`src/rtl/mlsu_store_txn_sched_if.sv`:
```
// Handshake bundle between the store sequencer and its surroundings:
// request intake, AXI AW/B channels and the per-beat txn_ctrl stream.
interface mlsu_store_txn_sched_if #(
    parameter int AxiAddrWidth = 64,
    parameter int AxiDataWidth = 128,
    parameter int LenWidth     = 32
);
    localparam int LbnWidth = $clog2(AxiDataWidth / 4) + 1;

    logic                    req_valid_i;
    logic                    req_ready_o;
    logic [AxiAddrWidth-1:0] req_addr_i;
    logic [LenWidth-1:0]     req_nbytes_i;

    logic                    aw_valid_o;
    logic                    aw_ready_i;
    logic [AxiAddrWidth-1:0] aw_addr_o;
    logic [7:0]              aw_len_o;
    logic [2:0]              aw_size_o;

    logic                    txn_valid_o;
    logic                    txn_ready_i;
    logic [AxiAddrWidth:0]   txn_addr_o;
    logic                    txn_is_head_o;
    logic [7:0]              txn_rmn_beat_o;
    logic [LbnWidth-1:0]     txn_lbn_o;
    logic                    txn_is_final_o;

    logic                    b_valid_i;
    logic                    b_ready_o;
    logic [1:0]              b_resp_i;

    modport master (
        input  req_valid_i, req_addr_i, req_nbytes_i, aw_ready_i, txn_ready_i,
               b_valid_i, b_resp_i,
        output req_ready_o, aw_valid_o, aw_addr_o, aw_len_o, aw_size_o,
               txn_valid_o, txn_addr_o, txn_is_head_o, txn_rmn_beat_o, txn_lbn_o,
               txn_is_final_o, b_ready_o
    );

    modport slave (
        output req_valid_i, req_addr_i, req_nbytes_i, aw_ready_i, txn_ready_i,
               b_valid_i, b_resp_i,
        input  req_ready_o, aw_valid_o, aw_addr_o, aw_len_o, aw_size_o,
               txn_valid_o, txn_addr_o, txn_is_head_o, txn_rmn_beat_o, txn_lbn_o,
               txn_is_final_o, b_ready_o
    );
endinterface

```
`src/rtl/mlsu_store_txn_sched.sv`:
```
// Store sequencer: splits one (addr, nbytes) request into 4 KiB / max-burst bounded
// AXI write bursts, issues AW, emits per-beat txn_ctrl and counts B responses.
module mlsu_store_txn_sched #(
    parameter int AxiAddrWidth   = 64,
    parameter int AxiDataWidth   = 128,
    parameter int LenWidth       = 32,
    parameter int MaxBurstBeats  = 256,
    parameter int MaxOutstanding = 4
) (
    input  logic                      clk_i,
    input  logic                      rst_i,
    mlsu_store_txn_sched_if.master    bus,
    output logic                      done_o,
    output logic                      err_o,
    output logic [1:0]                state_o
);
    localparam int BusBytes  = AxiDataWidth / 8;
    localparam int ByteShift = $clog2(BusBytes);
    localparam int LbnWidth  = $clog2(AxiDataWidth / 4) + 1;
    localparam int W1        = AxiAddrWidth + 1;
    localparam int OW        = $clog2(MaxOutstanding + 1);

    localparam logic [W1-1:0] AlignMask = ~W1'(BusBytes - 1);
    localparam logic [W1-1:0] PageMask  = ~W1'(4095);
    localparam logic [W1-1:0] PageSize  = W1'(4096);
    localparam logic [W1-1:0] BurstSpan = W1'(MaxBurstBeats * BusBytes);

    typedef enum logic [1:0] {S_IDLE = 2'd0, S_AW = 2'd1, S_BEAT = 2'd2, S_WAIT_B = 2'd3} state_e;

    state_e                  state_q;
    logic [OW-1:0]           outstanding_q;
    logic [W1-1:0]           end_q, burst_end_q;
    logic                    req_ready_q, aw_valid_q, txn_valid_q, b_ready_q;
    logic                    done_q, err_q;
    logic [AxiAddrWidth-1:0] aw_addr_q;
    logic [7:0]              aw_len_q, rmn_q;
    logic [AxiAddrWidth:0]   txn_addr_q;
    logic                    head_q, is_final_q;
    logic [LbnWidth-1:0]     lbn_q;

    // Burst geometry for the next burst, starting at the request address in
    // S_IDLE and at the previous burst end otherwise. Widened by one bit so
    // a request ending exactly at the top of the address space still fits.
    logic [W1-1:0]        base_c, end_c, aligned_c, page_end_c, span_end_c, burst_end_c;
    logic [7:0]           len_c;
    logic [ByteShift-1:0] last_off_c;
    logic [LbnWidth-1:0]  lbn_c;

    always_comb begin
        base_c      = (state_q == S_IDLE) ? {1'b0, bus.req_addr_i} : burst_end_q;
        end_c       = (state_q == S_IDLE) ? {1'b0, bus.req_addr_i} + W1'(bus.req_nbytes_i) : end_q;
        aligned_c   = base_c & AlignMask;
        page_end_c  = (base_c & PageMask) + PageSize;
        span_end_c  = aligned_c + BurstSpan;
        burst_end_c = end_c;
        if (page_end_c < burst_end_c) burst_end_c = page_end_c;
        if (span_end_c < burst_end_c) burst_end_c = span_end_c;
        len_c       = 8'((burst_end_c - aligned_c - W1'(1)) >> ByteShift);
        last_off_c  = burst_end_c[ByteShift-1:0] - ByteShift'(1);
        lbn_c       = {(LbnWidth-1)'(last_off_c) + (LbnWidth-1)'(1), 1'b0};
    end

    // Every channel transfers on a cycle where valid && ready are both high;
    // a producer holds valid and payload stable until that cycle.
    logic          accept, aw_hs, txn_hs, b_hs, load_burst, aw_allow;
    logic [OW-1:0] outstanding_n;

    assign accept        = (state_q == S_IDLE) && req_ready_q && bus.req_valid_i;
    assign aw_hs         = aw_valid_q && bus.aw_ready_i;
    assign txn_hs        = txn_valid_q && bus.txn_ready_i;
    assign b_hs          = b_ready_q && bus.b_valid_i && (outstanding_q != '0);
    assign outstanding_n = outstanding_q + OW'(aw_hs) - OW'(b_hs);
    assign aw_allow      = outstanding_n < OW'(MaxOutstanding);
    assign load_burst    = (accept && (bus.req_nbytes_i != '0)) ||
                           ((state_q == S_BEAT) && txn_hs && (rmn_q == '0) && !is_final_q);

    always_ff @(posedge clk_i) begin
        if (rst_i) begin
            state_q       <= S_IDLE;
            outstanding_q <= '0;
            end_q         <= '0;
            burst_end_q   <= '0;
            req_ready_q   <= 1'b1;
            aw_valid_q    <= 1'b0;
            txn_valid_q   <= 1'b0;
            b_ready_q     <= 1'b0;
            done_q        <= 1'b0;
            err_q         <= 1'b0;
            aw_addr_q     <= '0;
            aw_len_q      <= '0;
            rmn_q         <= '0;
            txn_addr_q    <= '0;
            head_q        <= 1'b0;
            is_final_q    <= 1'b0;
            lbn_q         <= '0;
        end else begin
            b_ready_q     <= 1'b1;
            done_q        <= 1'b0;
            outstanding_q <= outstanding_n;
            if (b_hs && (bus.b_resp_i != 2'b00)) err_q <= 1'b1;

            case (state_q)
                S_IDLE: begin
                    if (accept) begin
                        req_ready_q <= 1'b0;
                        err_q       <= 1'b0;
                        end_q       <= end_c;
                        state_q     <= (bus.req_nbytes_i == '0) ? S_WAIT_B : S_AW;
                    end
                end
                S_AW: begin
                    if (aw_hs) begin
                        aw_valid_q  <= 1'b0;
                        txn_valid_q <= 1'b1;
                        rmn_q       <= aw_len_q;
                        head_q      <= 1'b1;
                        state_q     <= S_BEAT;
                    end else begin
                        aw_valid_q  <= aw_allow;
                    end
                end
                S_BEAT: begin
                    if (txn_hs) begin
                        if (rmn_q == '0) begin
                            txn_valid_q <= 1'b0;
                            state_q     <= is_final_q ? S_WAIT_B : S_AW;
                        end else begin
                            rmn_q  <= rmn_q - 8'd1;
                            head_q <= 1'b0;
                        end
                    end
                end
                S_WAIT_B: begin
                    if (outstanding_q == '0) begin
                        done_q      <= 1'b1;
                        req_ready_q <= 1'b1;
                        state_q     <= S_IDLE;
                    end
                end
                default: state_q <= S_IDLE;
            endcase

            if (load_burst) begin
                aw_valid_q  <= aw_allow;
                aw_addr_q   <= base_c[AxiAddrWidth-1:0];
                aw_len_q    <= len_c;
                txn_addr_q  <= {base_c[AxiAddrWidth-1:0], 1'b0};
                lbn_q       <= lbn_c;
                is_final_q  <= (burst_end_c == end_c);
                burst_end_q <= burst_end_c;
            end
        end
    end

    always_ff @(posedge clk_i) begin
        if (!rst_i) begin
            if (bus.b_valid_i && b_ready_q) assert (outstanding_q != '0);
            if (accept) assert (!(end_c[AxiAddrWidth] && (|end_c[AxiAddrWidth-1:0])));
        end
    end

    assign bus.req_ready_o    = req_ready_q;
    assign bus.aw_valid_o     = aw_valid_q;
    assign bus.aw_addr_o      = aw_addr_q;
    assign bus.aw_len_o       = aw_len_q;
    assign bus.aw_size_o      = 3'(ByteShift);
    assign bus.txn_valid_o    = txn_valid_q;
    assign bus.txn_addr_o     = txn_addr_q;
    assign bus.txn_is_head_o  = head_q;
    assign bus.txn_rmn_beat_o = rmn_q;
    assign bus.txn_lbn_o      = lbn_q;
    assign bus.txn_is_final_o = is_final_q;
    assign bus.b_ready_o      = b_ready_q;
    assign done_o             = done_q;
    assign err_o              = err_q;
    assign state_o            = state_q;
endmodule

```
`src/flat_wrapper.sv`:
```
// flat-port wrapper written by rule: the top's interface ports become plain ports
module mlsu_store_txn_sched_flat 
#(
    parameter int AxiAddrWidth   = 64,
    parameter int AxiDataWidth   = 128,
    parameter int LenWidth       = 32,
    parameter int MaxBurstBeats  = 256,
    parameter int MaxOutstanding = 4
)
  (clk_i, rst_i, done_o, err_o, state_o, bus_req_valid_i, bus_req_addr_i, bus_req_nbytes_i, bus_aw_ready_i, bus_txn_ready_i, bus_b_valid_i, bus_b_resp_i, bus_req_ready_o, bus_aw_valid_o, bus_aw_addr_o, bus_aw_len_o, bus_aw_size_o, bus_txn_valid_o, bus_txn_addr_o, bus_txn_is_head_o, bus_txn_rmn_beat_o, bus_txn_lbn_o, bus_txn_is_final_o, bus_b_ready_o);
  mlsu_store_txn_sched_if #(.AxiAddrWidth(AxiAddrWidth), .AxiDataWidth(AxiDataWidth), .LenWidth(LenWidth)) bus_i ();
  input  logic clk_i;
  input  logic rst_i;
  output logic done_o;
  output logic err_o;
  output logic [1:0] state_o;
  input wire logic [$bits(bus_i.req_valid_i)-1:0] bus_req_valid_i;
  input wire logic [$bits(bus_i.req_addr_i)-1:0] bus_req_addr_i;
  input wire logic [$bits(bus_i.req_nbytes_i)-1:0] bus_req_nbytes_i;
  input wire logic [$bits(bus_i.aw_ready_i)-1:0] bus_aw_ready_i;
  input wire logic [$bits(bus_i.txn_ready_i)-1:0] bus_txn_ready_i;
  input wire logic [$bits(bus_i.b_valid_i)-1:0] bus_b_valid_i;
  input wire logic [$bits(bus_i.b_resp_i)-1:0] bus_b_resp_i;
  output wire logic [$bits(bus_i.req_ready_o)-1:0] bus_req_ready_o;
  output wire logic [$bits(bus_i.aw_valid_o)-1:0] bus_aw_valid_o;
  output wire logic [$bits(bus_i.aw_addr_o)-1:0] bus_aw_addr_o;
  output wire logic [$bits(bus_i.aw_len_o)-1:0] bus_aw_len_o;
  output wire logic [$bits(bus_i.aw_size_o)-1:0] bus_aw_size_o;
  output wire logic [$bits(bus_i.txn_valid_o)-1:0] bus_txn_valid_o;
  output wire logic [$bits(bus_i.txn_addr_o)-1:0] bus_txn_addr_o;
  output wire logic [$bits(bus_i.txn_is_head_o)-1:0] bus_txn_is_head_o;
  output wire logic [$bits(bus_i.txn_rmn_beat_o)-1:0] bus_txn_rmn_beat_o;
  output wire logic [$bits(bus_i.txn_lbn_o)-1:0] bus_txn_lbn_o;
  output wire logic [$bits(bus_i.txn_is_final_o)-1:0] bus_txn_is_final_o;
  output wire logic [$bits(bus_i.b_ready_o)-1:0] bus_b_ready_o;
  assign bus_i.req_valid_i = bus_req_valid_i;
  assign bus_i.req_addr_i = bus_req_addr_i;
  assign bus_i.req_nbytes_i = bus_req_nbytes_i;
  assign bus_i.aw_ready_i = bus_aw_ready_i;
  assign bus_i.txn_ready_i = bus_txn_ready_i;
  assign bus_i.b_valid_i = bus_b_valid_i;
  assign bus_i.b_resp_i = bus_b_resp_i;
  assign bus_req_ready_o = bus_i.req_ready_o;
  assign bus_aw_valid_o = bus_i.aw_valid_o;
  assign bus_aw_addr_o = bus_i.aw_addr_o;
  assign bus_aw_len_o = bus_i.aw_len_o;
  assign bus_aw_size_o = bus_i.aw_size_o;
  assign bus_txn_valid_o = bus_i.txn_valid_o;
  assign bus_txn_addr_o = bus_i.txn_addr_o;
  assign bus_txn_is_head_o = bus_i.txn_is_head_o;
  assign bus_txn_rmn_beat_o = bus_i.txn_rmn_beat_o;
  assign bus_txn_lbn_o = bus_i.txn_lbn_o;
  assign bus_txn_is_final_o = bus_i.txn_is_final_o;
  assign bus_b_ready_o = bus_i.b_ready_o;
  mlsu_store_txn_sched #(.AxiAddrWidth(AxiAddrWidth), .AxiDataWidth(AxiDataWidth), .LenWidth(LenWidth), .MaxBurstBeats(MaxBurstBeats), .MaxOutstanding(MaxOutstanding)) u_core (.clk_i(clk_i), .rst_i(rst_i), .bus(bus_i), .done_o(done_o), .err_o(err_o), .state_o(state_o));
endmodule
```
`config.mk`:
```
export PLATFORM = asap7
export DESIGN_NAME = mlsu_store_txn_sched_flat
export DESIGN_NICKNAME = d
export VERILOG_FILES = /design/src/rtl/mlsu_store_txn_sched_if.sv /design/src/rtl/mlsu_store_txn_sched.sv /design/src/flat_wrapper.sv
export SDC_FILE = /design/constraint.sdc
export NUM_CORES = 1
export LEC_CHECK = 0
export BUFFER_PORTS_ARGS = -buffer_cell BUFx2_ASAP7_75t_R
export CAP_MARGIN = 30
export CORE_MARGIN = 0.75
export CORE_UTILIZATION = 65
export CORNER = BC
export CTS_CLUSTER_DIAMETER = 15
export DETAILED_ROUTE_END_ITERATION = 12
export PLACE_DENSITY = 0.95
export SYNTH_ARGS = -nofsm -noshare
export SYNTH_HDL_FRONTEND = slang
export SYNTH_SLANG_ARGS = --single-unit
```
`constraint.sdc`:
```
# times in ps, capacitances in fF
create_clock -name clk_i -period 1658 [get_ports clk_i]
set_input_delay 248.7 -clock clk_i [delete_from_list [all_inputs] [get_ports clk_i]]
set_output_delay 248.7 -clock clk_i [all_outputs]
set_load 10 [all_outputs]
```
======== Word level (Yosys, flattened, before mapping) ========
Cells that the tools add are included.
cells by class
  bitwise logic cells ..................... 1
  equality and inequality tests ........... 10
  muxes and demuxes ....................... 34
  reductions and logical operators ........ 29
  add/subtract/negate cells ............... 10
  order comparisons ....................... 3
operators by type and width
  operator                                               count
  two-way mux 65 bit                                     4
  adder 65 x 13 -> 65 bit, second input constant         2
  less-than comparator 65 bit                            2
  adder 64 x 32 -> 65 bit                                1
  == test 65 bit                                         1
  logical NOT 32 bit                                     1
  nonzero test 32 bit                                    1
  two-way mux 8 bit                                      3
  case mux 8 bit (2 select lines)                        1
  two-way mux 1 bit                                      15
  two-way mux 2 bit                                      7
  subtractor 12 x 1 -> 12 bit, second input constant     1
  subtractor 12 bit                                      1
  logical AND 1 bit                                      11
  logical NOT 8 bit                                      1
  inequality test 2 x 1 -> 1 bit, second input constant  4
  case mux 2 bit (4 select lines)                        1
  AND reduction 4 bit                                    2
  nonzero test 2 bit                                     4
  subtractor 8 x 1 -> 8 bit, second input constant       1
  case mux 1 bit (2 select lines)                        3
  adder 4 x 1 -> 5 bit, second input constant            1
  AND reduction 5 bit                                    1
  == test 2 bit, second input constant                   2
  15 further kinds                                       16
word-level totals
  logic and storage cells ................. 103
  flip-flop bits (word level) ............. 228
  bits of input ports ..................... 104

======== Depth between registers and ports, before layout ========
Gate-level depths: netlist of run 1.
  word-level depth ........................ 9
  gate-level depth with buffers ........... 25
  mapped depth without buffers ............ 21

======== Worst setup path before layout of run 1 ========
Ideal clock, no wire load.
  kind .................................... input -> register
  from .................................... in bus_req_addr_i[9]
  to ...................................... reg u_core.aw_len_q[5] (netlist: u_core.bus.aw_len_o[5])
  setup slack ............................. 918.4 ps
  library setup time ...................... 15.0 ps
  cell stages on the path ................. 23
  data arrival time ....................... 724.6 ps
  path through ............................ BUFx3 -> XOR2x2 -> AND4x1 -> AND3x1 -> AO221x1 -> BUFx3 -> AO211x2 -> AND4x1 -> AO221x1 -> XNOR2x2 -> OR4x1 -> OR5x1 -> OA21x2 -> OA221x2 -> OA21x2 -> OAI21x1 -> AOI211x1 -> BUFx6f -> NOR2x1 -> XNOR2x2 -> XNOR2x2 -> AO21x1 -> AND2x2
on the way
  cells in the longest elaborated chain, start to end .. 8
  elaborated cells on any way between the ends .. 10
  those cells by class .................... 4 x add/sub; 2 x order compare; 4 x mux
ends and longest elaborated chain
  item                           line                         source
  start, declared                flat_wrapper.sv:18           input wire logic [$bits(bus_i.req_addr_i)-1:0] bus_req_addr_i;
  adder 64 x 32 -> 65 bit        mlsu_store_txn_sched.sv:51   end_c = (state_q == S_IDLE) ? {1'b0, bus.req_addr_i} + W1'(bus.req_nbytes_i) : end_q;
  two-way mux 65 bit             mlsu_store_txn_sched.sv:51
  less-than comparator 65 bit    mlsu_store_txn_sched.sv:56   if (page_end_c < burst_end_c) burst_end_c = page_end_c;
  two-way mux 65 bit             mlsu_store_txn_sched.sv:56
  less-than comparator 65 bit    mlsu_store_txn_sched.sv:57   if (span_end_c < burst_end_c) burst_end_c = span_end_c;
  two-way mux 65 bit             mlsu_store_txn_sched.sv:57
  subtractor 12 bit *            mlsu_store_txn_sched.sv:58   len_c = 8'((burst_end_c - aligned_c - W1'(1)) >> ByteShift);
  subtractor 12 x 1 -> 12 bit *  mlsu_store_txn_sched.sv:58
  end signal, assigned           mlsu_store_txn_sched.sv:146  aw_len_q <= len_c;
  end, declared                  mlsu_store_txn_sched.sv:36   logic [7:0] aw_len_q, rmn_q;
Mark *: on every way between the ends. The rest lies on a longest branch, timed or not.
A chain may end at the register's enable or synchronous reset.

======== Final worst setup path of run 1 ========
  from .................................... reg u_core.state_q[0] (netlist: u_core.state_o[0])
  to ...................................... reg u_core.aw_len_q[5] (netlist: u_core.bus.aw_len_o[5])
on the way
  cells in the longest elaborated chain, start to end .. 9
  elaborated cells on any way between the ends .. 19
  those cells by class .................... 4 x add/sub; 2 x order compare; 1 x eq/ne; 4 x mux; 8 x reduce/logical
ends and longest elaborated chain
  item                         line                                                                                source
  start, declared              mlsu_store_txn_sched.sv:30                                                          state_e state_q;
  start signal, assigned       mlsu_store_txn_sched.sv:108                                                         state_q <= (bus.req_nbytes_i == '0) ? S_WAIT_B : S_AW;
  start signal, assigned       mlsu_store_txn_sched.sv:126                                                         state_q <= is_final_q ? S_WAIT_B : S_AW;
  logical NOT 2 bit            mlsu_store_txn_sched.sv:50, mlsu_store_txn_sched.sv:51, mlsu_store_txn_sched.sv:68
  two-way mux 65 bit           mlsu_store_txn_sched.sv:50                                                          base_c = (state_q == S_IDLE) ? {1'b0, bus.req_addr_i} : burst_end_q;
  adder 65 x 13 -> 65 bit      mlsu_store_txn_sched.sv:53                                                          page_end_c = (base_c & PageMask) + PageSize;
  less-than comparator 65 bit  mlsu_store_txn_sched.sv:56
  two-way mux 65 bit           mlsu_store_txn_sched.sv:56
  less-than comparator 65 bit  mlsu_store_txn_sched.sv:57
  two-way mux 65 bit           mlsu_store_txn_sched.sv:57
  subtractor 12 bit            mlsu_store_txn_sched.sv:58
  subtractor 12 x 1 -> 12 bit  mlsu_store_txn_sched.sv:58
Several ways; a longest one is shown, not always the timed one.

==> results of run 1 <==
==> power by group <==
group          total, W  switching [W]  internal [W]
registers      0.000398      0.0000542      0.000344
clock network  0.000168      0.0000809     0.0000869
logic           0.00147       0.000816      0.000650
total           0.00203       0.000951       0.00108
==> through the flow <==
stage	utilization, %	hold WS (ps)	instances	power [W]
2_1_floorplan	-	33.69	2547	0.001732
3_3_place_gp	67.45	34.88	2742	0.001826
3_5_place_dp	67.52	35.22	2743	0.001842
4_1_cts	68.81	35.67	2768	0.002008
5_1_grt	68.88	36.60	2769	0.002080
6_report	68.88	35.53	2769	0.002032
==> worst min-delay path by stage <==
stage | end | slack [ps] | depth (start not counted)
after floorplan | u_core.end_q[12] | 34 | 1
after global placement | u_core.end_q[14] | 35 | 1
after detailed placement | u_core.end_q[13] | 35 | 1
after global routing | u_core.end_q[11] | 37 | 1
after CTS | u_core.end_q[11] | 36 | 1
final | u_core.end_q[13] | 36 | 1
==> routing by layer <==
| layer | track usage (%) | routed length [um] | vias to the layer above |
|---|---|---|---|
| M7 | 0 | 4 | - |
| M6 | 0 | 0 | 2 |
| M5 | 4.059 | 310 | 2 |
| M4 | 3.580 | 1111 | 326 |
| M3 | 35.47 | 3732 | 2301 |
| M2 | 36.63 | 2277 | 12780 |
| M1 | - | - | 8899 |
==> area by class of cell <==
type | instances | share of cell area [%]
well taps | 156 | 1.470
inverters | 191 | 2.709
repair buffers | 277 | 6.785
tie cells | 5 | 0.07068
clock inverters | 4 | 0.2073
flip-flops and latches | 224 | 21.11
multi-input cells | 1891 | 65.98
clock buffers | 21 | 1.663
==> synthesized netlist by cell type (79+ instances only) <==
master	n	area, um2
AO21x1_ASAP7_75t_R	281	24.58
DFFHQNx1_ASAP7_75t_R	224	65.32
AND2x2_ASAP7_75t_R	217	18.98
BUFx2_ASAP7_75t_R	204	14.87
INVx1_ASAP7_75t_R	191	8.354
NOR2x1_ASAP7_75t_R	189	16.53
NAND2x1_ASAP7_75t_R	153	13.38
OA211x2_ASAP7_75t_R	144	16.80
XNOR2x2_ASAP7_75t_R	98	15.72
AND3x1_ASAP7_75t_R	95	8.311
OR3x1_ASAP7_75t_R	83	7.261
OA21x2_ASAP7_75t_R	79	8.063
==> worst max-delay path, cell delays in order (launching register included) <==
cell and delay (ps):
DFFHQNx1_ASAP7_75t_R 36, BUFx3_ASAP7_75t_R 51, NAND2x2_ASAP7_75t_R 11, BUFx6f_ASAP7_75t_R 36, BUFx3_ASAP7_75t_R 78, NAND2x1_ASAP7_75t_R 25
OA21x2_ASAP7_75t_R 23, AND2x2_ASAP7_75t_R 17, XNOR2x2_ASAP7_75t_R 28, AO31x2_ASAP7_75t_R 16, MAJx2_ASAP7_75t_R 18, OA31x2_ASAP7_75t_R 20
OA221x2_ASAP7_75t_R 23, OA31x2_ASAP7_75t_R 21, OA21x2_ASAP7_75t_R 18, OA221x2_ASAP7_75t_R 23, OA21x2_ASAP7_75t_R 18, OAI21x1_ASAP7_75t_R 13
AOI211x1_ASAP7_75t_R 22, BUFx6f_ASAP7_75t_R 31, NOR2x1_ASAP7_75t_R 33, XNOR2x2_ASAP7_75t_R 31, XNOR2x2_ASAP7_75t_R 20, AO21x1_ASAP7_75t_R 13
AND2x2_ASAP7_75t_R 15
==> flip-flops by register name (all words and copies together), names as in the netlist <==
| signal | flops |
|---|---|
| u_core.bus.txn_lbn_o | 1 |
| u_core.bus.txn_is_head_o | 1 |
| u_core.outstanding_q | 3 |
| u_core.bus.req_ready_o | 1 |
| u_core.bus.aw_len_o | 8 |
| u_core.bus.txn_valid_o | 1 |
| u_core.bus.b_ready_o | 1 |
| u_core.burst_end_q | 65 |
| u_core.end_q | 65 |
| u_core.state_o | 2 |
| u_core.bus.txn_rmn_beat_o | 8 |
| u_core.err_o | 1 |
| u_core.bus.aw_valid_o | 1 |
| u_core.bus.aw_addr_o | 64 |
| u_core.bus.txn_is_final_o | 1 |
| u_core.done_o | 1 |
==> cell families (layout without fill, tap and decap cells) <==
family,count (synthesis),after routing,share of synthesized area (%)
flip-flops,224,224,22.05
other,2,5,0.02954
adder cells (fa/ha/maj),44,44,1.999
XOR/XNOR,177,177,9.624
AO/OA/AOI/OAI,732,732,28.15
buffers and inverters,427,493,9.024
AND/OR/NAND/NOR,938,938,29.11
==> impl_metrics.prom, run 1 <==
# TYPE chip_impl_metric gauge
chip_impl_metric{name="post_dp_hpwl",unit="um"} 5424
chip_impl_metric{name="global_route.overflow_total",unit=""} 0
chip_impl_metric{name="async_flop_share",unit="%"} 0
chip_impl_metric{name="p_leak",unit="nW"} 209.8
chip_impl_metric{name="synth.cell_area",unit="um2"} 296.2
chip_impl_metric{name="yosys_register_bits",unit=""} 224
chip_impl_metric{name="cts_max_level",unit=""} 1
chip_impl_info{name="min_path_type",value="reg -> reg"} 1
chip_impl_metric{name="post_cts_hold_buffer_count",unit=""} 0
chip_impl_metric{name="die_width",unit="um"} 22.85
chip_impl_metric{name="vdd_ir_drop_max",unit="uV"} 3541
chip_impl_metric{name="finalNetCount",unit=""} 2711
chip_impl_metric{name="placed_cell_area",unit="um2"} 303.3
chip_impl_metric{name="totalNegativeSetupSlack",unit="ps"} 0
chip_impl_info{name="critical_path.startpoint_type",value="register"} 1
chip_impl_info{name="timing_worst_setup_path_type",value="reg -> reg"} 1
chip_impl_metric{name="dieArea",unit="um2"} 521.9
chip_impl_info{name="run_status",value="finished, final reports clean"} 1
chip_impl_metric{name="fillCellCount",unit=""} 2154
chip_impl_metric{name="num_vias",unit=""} 24310
chip_impl_metric{name="cts-root-to-sink-buffers",unit=""} 3
chip_impl_info{name="yosys_most_used_dff",value="DFFHQNx1_ASAP7_75t_R"} 1
chip_impl_metric{name="final_cell_area",unit="um2"} 309.4
chip_impl_info{name="critical_path.endpoint_type",value="register"} 1
chip_impl_metric{name="std_cell_rows",unit=""} 78
chip_impl_metric{name="dp_worst_setup_slack",unit="ps"} 816.3
chip_impl_metric{name="worst_path_maximum_fanout",unit=""} 126
chip_impl_metric{name="cts_setup_buffers",unit=""} 0
chip_impl_metric{name="powerDensity",unit="nW/um2"} 6566
chip_impl_metric{name="multi_input_comb_area",unit="um2"} 204.2
chip_impl_metric{name="sequential_cell_area",unit="um2"} 65.32
chip_impl_metric{name="postSynthAreaPerCell",unit="um2"} 0.1164
chip_impl_metric{name="reg2regPathDepth",unit=""} 24
chip_impl_metric{name="cts_sinks",unit=""} 224
chip_impl_metric{name="grt_max_degree",unit=""} 127
chip_impl_metric{name="timing_hold_violations_final",unit=""} 0
chip_impl_metric{name="synthesized_instance_count",unit=""} 2544
chip_impl_metric{name="clock-skew-final",unit="ps"} 7.163
chip_impl_metric{name="setup.reg_to_reg.worst_slack",unit="ps"} 847
chip_impl_metric{name="synth-warning-count",unit=""} 1
chip_impl_metric{name="vias_per_cell",unit=""} 8.780
chip_impl_metric{name="drc",unit=""} 0
chip_impl_info{name="cts_tree",value="built"} 1
chip_impl_info{name="clock-root-buffer",value="BUFx8_ASAP7_75t_R"} 1
chip_impl_metric{name="period_minus_slack",unit="ps"} 810.7
chip_impl_metric{name="detail_route.iter0.violations",unit=""} 758
chip_impl_metric{name="cts.clk_slew.worst_paths",unit="ps"} 16
chip_impl_metric{name="globalRouteTotalUtil",unit="%"} 16.50
chip_impl_metric{name="first_global_vias",unit=""} 22010
chip_impl_metric{name="worst_endpoint_required_time",unit="ps"} 1714
chip_impl_metric{name="clock.fmax",unit="MHz"} 1234
chip_impl_info{name="hold_path.startpoint",value="u_core.end_q[13]"} 1
chip_impl_info{name="mostFrequentLayoutCell",value="AO21x1_ASAP7_75t_R"} 1
chip_impl_metric{name="finalMaxSlewViolations",unit=""} 0
chip_impl_metric{name="port_buffer_count",unit=""} 262
chip_impl_info{name="endpoint",value="u_core.bus.aw_len_o[5]"} 1
chip_impl_metric{name="tritoncts.num_buffers",unit=""} 15
chip_impl_info{name="r2r-end",value="u_core.bus.aw_len_o[5]"} 1
chip_impl_metric{name="yosys.cell_types.count",unit=""} 52
chip_impl_metric{name="design.core.area",unit="um2"} 449.2
chip_impl_metric{name="start_util",unit="%"} 65.93
chip_impl_metric{name="slew-limit-headroom",unit="%"} 6.887
chip_impl_metric{name="dieHeight",unit="um"} 22.85
chip_impl_metric{name="io_pins",unit=""} 268
chip_impl_info{name="most-common-layout-cells",value="AO21x1_ASAP7_75t_R, BUFx2_ASAP7_75t_R, DFFHQNx1_ASAP7_75t_R, AND2x2_ASAP7_75t_R, INVx1_ASAP7_75t_R"} 1
chip_impl_metric{name="postLayoutSetupSlackWorst",unit="ps"} 847.3
chip_impl_metric{name="ys_seq_area_share",unit="%"} 22.05
chip_impl_metric{name="drt-wirelength-per-cell",unit="um"} 2.686
chip_impl_metric{name="antenna-diode-count",unit=""} 0
chip_impl_metric{name="first_pass_grt_wire_length",unit="um"} 11440
chip_impl_metric{name="finalWirelength",unit="um"} 7437
chip_impl_metric{name="arrival",unit="ps"} 866
chip_impl_metric{name="period_share",unit="%"} 48.90
chip_impl_metric{name="tightest_slew",unit="ps"} 298.0
chip_impl_metric{name="gpl.final_weighted_congestion",unit=""} 0.6455
chip_impl_metric{name="latest_clock_arrival_within_the_worst_skew_pair",unit="ps"} 69
chip_impl_metric{name="syn_to_final_growth",unit="%"} 4.480
chip_impl_metric{name="timing.max_cap.violations",unit=""} 0
chip_impl_metric{name="route.antenna.remaining_nets",unit=""} 0
chip_impl_metric{name="drtPass1Iterations",unit=""} 4
chip_impl_metric{name="drive_gt1_share",unit="%"} 40.57
chip_impl_metric{name="setup_violating_endpoint_count_in_the_final_report",unit=""} 0
chip_impl_metric{name="post_cts_resize_count",unit=""} 0
chip_impl_info{name="critical_path_start",value="u_core.state_o[0]"} 1
chip_impl_info{name="crit-reg2reg-launch",value="u_core.state_o[0]"} 1
chip_impl_info{name="grt_setup_unrepaired",value="no"} 1
(Power assumes the default switching activity.)
==> inputs of run 2 (changes only) <==
--- a/config.mk
+++ b/config.mk
@@ -8,11 +8,11 @@
 export BUFFER_PORTS_ARGS = -buffer_cell BUFx2_ASAP7_75t_R
 export CAP_MARGIN = 30
 export CORE_MARGIN = 0.75
-export CORE_UTILIZATION = 65
+export CORE_UTILIZATION = 60
 export CORNER = BC
 export CTS_CLUSTER_DIAMETER = 15
 export DETAILED_ROUTE_END_ITERATION = 12
-export PLACE_DENSITY = 0.95
+export PLACE_DENSITY = 0.9
 export SYNTH_ARGS = -nofsm -noshare
 export SYNTH_HDL_FRONTEND = slang
 export SYNTH_SLANG_ARGS = --single-unit
==> constraint.sdc (replaced) <==
# times in ps, capacitances in fF
create_clock -name clk_i -period 820 [get_ports clk_i]
set_input_delay 123 -clock clk_i [delete_from_list [all_inputs] [get_ports clk_i]]
set_output_delay 123 -clock clk_i [all_outputs]
set_load 10 [all_outputs]
==> run 2 against run 1 <==
  * Sequential cell count unchanged
  * Critical path type unchanged
  * Fmax up 4.5%
  * Final cell count up 0.51%
  * Hold slack better by 0.26 ps
  * Clock power up 110%
  * Non-clock buffer count up 6
  * Largest cell class unchanged
==> impl_metrics.prom, run 2 (synthesis results as in run 1) <==
# TYPE chip_impl_metric gauge
chip_impl_info{name="run_status",value="finished, final reports clean"} 1
chip_impl_metric{name="antenna-diode-count",unit=""} 0
chip_impl_metric{name="m4WireLength",unit="um"} 1060
chip_impl_metric{name="clock.fmax",unit="MHz"} 1290
chip_impl_metric{name="io_pins",unit=""} 268
chip_impl_metric{name="wl_m2",unit="um"} 2340
chip_impl_info{name="mostFrequentLayoutCell",value="AO21x1_ASAP7_75t_R"} 1
chip_impl_metric{name="post_cts_hold_buffer_count",unit=""} 0
chip_impl_info{name="timing_worst_setup_path_type",value="reg -> reg"} 1
chip_impl_metric{name="port_buffer_count",unit=""} 262
chip_impl_metric{name="cts_setup_buffers",unit=""} 0
chip_impl_metric{name="swShare",unit="%"} 46.83
chip_impl_metric{name="post_dp_hpwl",unit="um"} 5630
chip_impl_metric{name="m3RoutedLength",unit="um"} 3824
chip_impl_metric{name="dieArea",unit="um2"} 562.5
chip_impl_info{name="cp_cell_sequence",value="NAND2x2 > BUFx6f > BUFx6f > OA21x2 > AOI211x1 > AND3x1 > AND4x1 > NAND2x1 > OR4x1 > OR3x1 > XNOR2x1 > OR2x2 > OA211x2 > AND4x1 > AND4x1 > AND4x1 > AOI211x1 > BUFx6f > NOR2x1 > MAJx2 > MAJx2 > XNOR2x2 > AOI21x1"} 1
chip_impl_metric{name="global_route.overflow_total",unit=""} 0
chip_impl_metric{name="cts-root-to-sink-buffers",unit=""} 3
chip_impl_info{name="clock-root-buffer",value="BUFx8_ASAP7_75t_R"} 1
chip_impl_metric{name="gpl.final_weighted_congestion",unit=""} 0.6305
chip_impl_metric{name="worst_path_maximum_fanout",unit=""} 79
chip_impl_metric{name="p_int",unit="W"} 0.002201
chip_impl_metric{name="worst_endpoint_required_time",unit="ps"} 872
chip_impl_metric{name="die_width",unit="um"} 23.72
chip_impl_info{name="critical_path.slowest_cell",value="DFFHQNx1_ASAP7_75t_R"} 1
chip_impl_metric{name="dieHeight",unit="um"} 23.72
chip_impl_metric{name="design.core.area",unit="um2"} 491.4
chip_impl_metric{name="dp_worst_setup_slack",unit="ps"} 97.91
chip_impl_info{name="hold_end",value="u_core.end_q[14]"} 1
chip_impl_metric{name="std_cell_rows",unit=""} 82
chip_impl_info{name="min_path_type",value="reg -> reg"} 1
chip_impl_metric{name="setup.reg_to_reg.worst_slack",unit="ps"} 45
chip_impl_metric{name="drt-wirelength-per-cell",unit="um"} 2.725
chip_impl_metric{name="first_pass_grt_wire_length",unit="um"} 11370
chip_impl_info{name="most-common-layout-cells",value="AO21x1_ASAP7_75t_R, BUFx2_ASAP7_75t_R, DFFHQNx1_ASAP7_75t_R, AND2x2_ASAP7_75t_R, INVx1_ASAP7_75t_R"} 1
chip_impl_metric{name="arrival",unit="ps"} 828
chip_impl_info{name="hold_path.startpoint",value="u_core.end_q[14]"} 1
chip_impl_metric{name="latest_clock_arrival_within_the_worst_skew_pair",unit="ps"} 69
chip_impl_info{name="grt_setup_unrepaired",value="no"} 1
chip_impl_metric{name="report.power.total",unit="W"} 0.004140
chip_impl_metric{name="grt_max_degree",unit=""} 108
chip_impl_metric{name="start_util",unit="%"} 60.27
chip_impl_metric{name="share_of_total_power_in_the_clock_network",unit="%"} 8.6
chip_impl_metric{name="p_switching",unit="W"} 0.001939
chip_impl_metric{name="cts.clk_slew.worst_paths",unit="ps"} 14
chip_impl_metric{name="clock-skew-final",unit="ps"} 8.467
chip_impl_metric{name="finalNetCount",unit=""} 2717
chip_impl_metric{name="powerDensity",unit="nW/um2"} 13320
chip_impl_metric{name="hold_depth",unit=""} 1
chip_impl_info{name="r2r-end",value="u_core.bus.aw_len_o[6]"} 1
chip_impl_metric{name="totalNegativeSetupSlack",unit="ps"} 0
chip_impl_metric{name="period_minus_slack",unit="ps"} 775.5
chip_impl_metric{name="tritoncts.num_buffers",unit=""} 15
chip_impl_metric{name="detail_route.iter0.violations",unit=""} 591
chip_impl_metric{name="drive_gt1_share",unit="%"} 40.70
chip_impl_metric{name="sequential_cell_area",unit="um2"} 65.32
chip_impl_info{name="cpMostUsedCell",value="AND4x1_ASAP7_75t_R"} 1
chip_impl_metric{name="drtPass1Iterations",unit=""} 6
chip_impl_metric{name="fillCellCount",unit=""} 2444
chip_impl_metric{name="drc",unit=""} 0
chip_impl_metric{name="vdd_ir_drop_max",unit="uV"} 5285
chip_impl_info{name="cts_tree",value="built"} 1
chip_impl_metric{name="syn_to_final_growth",unit="%"} 4.972
chip_impl_metric{name="multi_input_comb_area",unit="um2"} 204.2
chip_impl_metric{name="period_share",unit="%"} 94.57
chip_impl_metric{name="finalWirelength",unit="um"} 7585
chip_impl_metric{name="setup_violating_endpoint_count_in_the_final_report",unit=""} 0
chip_impl_metric{name="reg2regPathDepth",unit=""} 23
chip_impl_info{name="crit-reg2reg-launch",value="u_core.state_o[1]"} 1
chip_impl_metric{name="finalMaxSlewViolations",unit=""} 0
chip_impl_metric{name="globalRouteTotalUtil",unit="%"} 15.57
chip_impl_metric{name="seq_power_share",unit="%"} 19.5
chip_impl_metric{name="num_vias",unit=""} 24360
chip_impl_info{name="critical_path.startpoint_type",value="register"} 1
chip_impl_metric{name="timing_hold_violations_final",unit=""} 0
chip_impl_metric{name="cts_max_level",unit=""} 1
chip_impl_metric{name="timing.max_cap.violations",unit=""} 0
chip_impl_metric{name="post_cts_resize_count",unit=""} 0
chip_impl_metric{name="power.combinational.fraction",unit="%"} 71.9
chip_impl_metric{name="route.antenna.remaining_nets",unit=""} 0
chip_impl_metric{name="p_leak",unit="nW"} 211.2
chip_impl_metric{name="postLayoutSetupSlackWorst",unit="ps"} 44.51
chip_impl_metric{name="tightest_slew",unit="ps"} 268.6
chip_impl_info{name="critical_path.endpoint_type",value="register"} 1
chip_impl_metric{name="critical_path.max_stage_delay",unit="ps"} 85
chip_impl_metric{name="vias_per_cell",unit=""} 8.754
chip_impl_metric{name="first_global_vias",unit=""} 21950
chip_impl_metric{name="cts_sinks",unit=""} 224
chip_impl_metric{name="slew-limit-headroom",unit="%"} 16.05
==> run 2: cell types whose count changed in the layout (fill, tap and decap cells not counted) <==
cell	change
BUFx16f_ASAP7_75t_R	-1
BUFx24_ASAP7_75t_R	+1
BUFx2_ASAP7_75t_R	-1
CKINVDCx5p33_ASAP7_75t_R	-1
BUFx12f_ASAP7_75t_R	+1
BUFx6f_ASAP7_75t_R	+7
BUFx3_ASAP7_75t_R	-1
BUFx4f_ASAP7_75t_R	-1
CKINVDCx6p67_ASAP7_75t_R	+1
INVx3_ASAP7_75t_R	+1
==> run 2: through the flow <==
stage | area, um2 | cells | util, % | hold WS, ps
floorplan | 296.3 | 2547 | - | 33.69
global placement | 304.0 | 2755 | 61.87 | 34.56
detailed placement | 304.8 | 2758 | 62.02 | 34.94
CTS | 310.9 | 2783 | 63.27 | 35.56
global route | 310.9 | 2783 | 63.27 | 36.21
finish | 310.9 | 2783 | 63.27 | 35.79
==> run 2: cell type report <==
class	instances	share of cell area, %
multi-input combinational	1891	65.68
sequential	224	21.01
timing repair buffer	283	7.035
inverter	191	2.697
clock buffer	20	1.735
tap	164	1.538
clock inverter	5	0.2392
tie	5	0.07035
==> run 2: power by group through the flow <==
stage	logic, W	registers, W	clock network (W)
after floorplan	0.00270	0.000806	0
after global placement	0.00289	0.000818	0
after detailed placement	0.00292	0.000820	0
after CTS	0.00293	0.000806	0.000357
after global routing	0.00305	0.000813	0.000368
final	0.00298	0.000806	0.000357
==> run 2: how the worst max path moves through the flow <==
stage,startpoint,endpoint,slack (ps),cells after the start
5_1_grt,u_core.state_o[1],u_core.bus.aw_len_o[6],61,22
2_1_floorplan,bus_req_addr_i[9],u_core.bus.aw_len_o[5],206,23
6_report,u_core.state_o[1],u_core.bus.aw_len_o[6],45,23
4_1_cts,u_core.state_o[1],u_core.bus.aw_len_o[6],118,22
3_3_place_gp,bus_req_addr_i[3],u_core.bus.aw_len_o[5],111,22
3_5_place_dp,bus_req_addr_i[3],u_core.bus.aw_len_o[5],98,22
==> run 2: worst max-delay path, delay by kind of cell, from the launching register on <==
kind / cells / cell delay, ps
and+or+nand+nor: 11 / 284
AOI/OAI and AO/OA: 5 / 94
DFF: 1 / 85
buffers and inverters: 3 / 82
adders and majority gates: 2 / 45
xor gates and xnor gates: 2 / 43
==> run 2: metal layers <==
metal / GRT usage [%] / vias up / part of all wire, %
M6: 0 / 2 / 0.079
M7: 0 / - / 0
M2: 33.64 / 12900 / 31
M1: - / 8912 / -
M4: 3.624 / 332 / 14
M5: 4.152 / 14 / 4.7
M3: 33.89 / 2200 / 50
==> inputs of run 3 (changes only) <==
--- a/config.mk
+++ b/config.mk
@@ -7,7 +7,7 @@
 export LEC_CHECK = 0
 export BUFFER_PORTS_ARGS = -buffer_cell BUFx2_ASAP7_75t_R
 export CAP_MARGIN = 30
-export CORE_MARGIN = 0.75
+export CORE_MARGIN = 1.5
 export CORE_UTILIZATION = 60
 export CORNER = BC
 export CTS_CLUSTER_DIAMETER = 15
==> run 3 against run 2 <==
  * Design area about the same
  * Via count is 0.23% lower
  * Power shrank 0.28%
  * Clock-buffer cell count shrank 2
  * Final cell count about the same
  * Combinational power about the same
  * Worst setup slack gained 23 ps
  * Die area rose by 13%
  * Sequential share of layout area about the same
==> impl_metrics.prom, run 3 (synthesis results as in run 1) <==
# TYPE chip_impl_metric gauge
chip_impl_metric{name="vias_per_cell",unit=""} 8.737
chip_impl_metric{name="totalNegativeSetupSlack",unit="ps"} 0
chip_impl_metric{name="setup_violating_endpoint_count_in_the_final_report",unit=""} 0
chip_impl_metric{name="fillCellCount",unit=""} 2396
chip_impl_metric{name="post_cts_hold_buffer_count",unit=""} 0
chip_impl_metric{name="slew-limit-headroom",unit="%"} 34.68
chip_impl_metric{name="post_dp_hpwl",unit="um"} 5779
chip_impl_metric{name="die_width",unit="um"} 25.22
chip_impl_metric{name="first_global_vias",unit=""} 21610
chip_impl_metric{name="cts.clk_slew.worst_paths",unit="ps"} 15
chip_impl_metric{name="drt-wirelength-per-cell",unit="um"} 2.772
chip_impl_metric{name="period_share",unit="%"} 91.76
chip_impl_metric{name="postLayoutSetupSlackWorst",unit="ps"} 67.53
chip_impl_metric{name="setup.reg_to_reg.worst_slack",unit="ps"} 68
chip_impl_info{name="run_status",value="finished, final reports clean"} 1
chip_impl_metric{name="report.power.total",unit="W"} 0.004128
chip_impl_metric{name="dieHeight",unit="um"} 25.22
chip_impl_info{name="r2r-end",value="u_core.bus.aw_len_o[5]"} 1
chip_impl_info{name="critical_path.endpoint_type",value="register"} 1
chip_impl_metric{name="arrival",unit="ps"} 812
chip_impl_metric{name="antenna-diode-count",unit=""} 0
chip_impl_metric{name="period_minus_slack",unit="ps"} 752.5
chip_impl_metric{name="finalMaxSlewViolations",unit=""} 0
chip_impl_metric{name="cts_setup_buffers",unit=""} 0
chip_impl_info{name="most-common-layout-cells",value="AO21x1_ASAP7_75t_R, BUFx2_ASAP7_75t_R, DFFHQNx1_ASAP7_75t_R, AND2x2_ASAP7_75t_R, INVx1_ASAP7_75t_R"} 1
chip_impl_metric{name="worst_endpoint_required_time",unit="ps"} 879
chip_impl_metric{name="finalWirelength",unit="um"} 7711
chip_impl_metric{name="clock.fmax",unit="MHz"} 1329
chip_impl_metric{name="final.hold.worst_slack",unit="ps"} 35.58
chip_impl_metric{name="globalRouteTotalUtil",unit="%"} 13.76
chip_impl_info{name="clock-root-buffer",value="BUFx8_ASAP7_75t_R"} 1
chip_impl_metric{name="drtPass1Iterations",unit=""} 4
chip_impl_metric{name="timing_hold_violations_final",unit=""} 0
chip_impl_metric{name="grt_max_degree",unit=""} 131
chip_impl_metric{name="detail_route.iter0.violations",unit=""} 672
chip_impl_metric{name="num_vias",unit=""} 24310
chip_impl_metric{name="std_cell_rows",unit=""} 81
chip_impl_info{name="cts_tree",value="built"} 1
chip_impl_metric{name="drive_gt1_share",unit="%"} 40.73
chip_impl_metric{name="tritoncts.num_buffers",unit=""} 15
chip_impl_metric{name="global_route.overflow_total",unit=""} 0
chip_impl_metric{name="layout.core_utilization",unit="%"} 64.04
chip_impl_info{name="timing_worst_setup_path_type",value="reg -> reg"} 1
chip_impl_metric{name="reg2regPathDepth",unit=""} 22
chip_impl_metric{name="port_buffer_count",unit=""} 262
chip_impl_metric{name="powerDensity",unit="nW/um2"} 13280
chip_impl_metric{name="worst_path_maximum_fanout",unit=""} 56
chip_impl_metric{name="cts_max_level",unit=""} 1
chip_impl_metric{name="io_pins",unit=""} 268
chip_impl_info{name="critical_path.startpoint_type",value="register"} 1
chip_impl_metric{name="dieArea",unit="um2"} 635.9
chip_impl_metric{name="vdd_ir_drop_max",unit="uV"} 5052
chip_impl_metric{name="cts_sinks",unit=""} 224
chip_impl_metric{name="design.core.area",unit="um2"} 485.4
chip_impl_metric{name="drc",unit=""} 0
chip_impl_metric{name="first_pass_grt_wire_length",unit="um"} 11570
chip_impl_metric{name="latest_clock_arrival_within_the_worst_skew_pair",unit="ps"} 69
chip_impl_metric{name="post_cts_resize_count",unit=""} 0
chip_impl_metric{name="syn_to_final_growth",unit="%"} 4.962
chip_impl_metric{name="tightest_slew",unit="ps"} 209.0
chip_impl_metric{name="timing.max_cap.violations",unit=""} 0
chip_impl_metric{name="hold_depth",unit=""} 1
chip_impl_info{name="hold_path.startpoint",value="u_core.end_q[40]"} 1
chip_impl_info{name="min_path_type",value="reg -> reg"} 1
chip_impl_metric{name="p_leak",unit="nW"} 211.1
chip_impl_metric{name="cts-root-to-sink-buffers",unit=""} 3
chip_impl_metric{name="gpl.final_weighted_congestion",unit=""} 0.6098
chip_impl_metric{name="dp_worst_setup_slack",unit="ps"} 103.6
chip_impl_info{name="hold_end",value="u_core.end_q[40]"} 1
chip_impl_info{name="crit-reg2reg-launch",value="u_core.state_o[0]"} 1
chip_impl_metric{name="clock-skew-final",unit="ps"} 8.450
chip_impl_metric{name="finalNetCount",unit=""} 2719
chip_impl_metric{name="route.antenna.remaining_nets",unit=""} 0
chip_impl_info{name="grt_setup_unrepaired",value="no"} 1
chip_impl_info{name="mostFrequentLayoutCell",value="AO21x1_ASAP7_75t_R"} 1
chip_impl_metric{name="start_util",unit="%"} 61.02
-- run 3: area by class of cell --
cell class              count  area (um2)  area share, %
clock buffers              18       4.841          1.557
clock inverters             6      0.8019         0.2580
inverters                 191       8.384          2.697
multi-input cells        1891       204.2          65.68
flip-flops and latches    224       65.32          21.01
well taps                 162       4.724          1.520
tie cells                   5      0.2187        0.07035
repair buffers            285       22.39          7.204
-- run 3: worst max-delay path by stage --
stage | cells after the start | from | end | slack, ps
2_1_floorplan | 23 | bus_req_addr_i[9] | u_core.bus.aw_len_o[5] | 206
5_1_grt | 22 | u_core.state_o[0] | u_core.bus.aw_len_o[5] | 64
3_5_place_dp | 22 | bus_req_addr_i[9] | u_core.bus.aw_len_o[5] | 104
6_report | 22 | u_core.state_o[0] | u_core.bus.aw_len_o[5] | 68
4_1_cts | 22 | u_core.state_o[0] | u_core.bus.aw_len_o[5] | 111
3_3_place_gp | 22 | bus_req_addr_i[9] | u_core.bus.aw_len_o[4] | 116
-- run 3: per-stage QoR --
step,cell area (um2),std cells
after floorplan,296.3,2547
after global routing,310.9,2782
after CTS,309.9,2779
final,310.9,2782
after detailed placement,304.3,2755
after global placement,303.9,2754
-- run 3: worst max-delay path, cell delays in order (launching register included) --
cell and delay, ps:
DFFHQNx1_ASAP7_75t_R 85, NAND2x2_ASAP7_75t_R 73, BUFx3_ASAP7_75t_R 40, AO21x1_ASAP7_75t_R 20, AND2x2_ASAP7_75t_R 16, AND4x1_ASAP7_75t_R 30
AND4x1_ASAP7_75t_R 35, NAND2x1_ASAP7_75t_R 17, OR4x1_ASAP7_75t_R 37, OR3x1_ASAP7_75t_R 29, XNOR2x1_ASAP7_75t_R 18, OR2x2_ASAP7_75t_R 19
OA211x2_ASAP7_75t_R 20, AND4x1_ASAP7_75t_R 24, AND4x1_ASAP7_75t_R 24, AND4x1_ASAP7_75t_R 26, AOI211x1_ASAP7_75t_R 20, BUFx6f_ASAP7_75t_R 25
NOR2x1_ASAP7_75t_R 34, XNOR2x2_ASAP7_75t_R 32, XNOR2x2_ASAP7_75t_R 20, AO21x1_ASAP7_75t_R 13, AND2x2_ASAP7_75t_R 14
-- run 3: routing by layer --
layer,vias up,global-route usage (%),routed length (um)
M1,8913,-,-
M2,12890,30.01,2402
M3,2203,29.43,3856
M4,301,3.925,1132
M5,0,3.254,319
M6,0,0,0
M7,-,0.02623,0
-- run 3: power by group --
group	internal [W]	switching [W]
Sequential	0.000695	0.000116
Clock	0.000170	0.000166
Combinational	0.00132	0.00166
Total	0.00219	0.00194
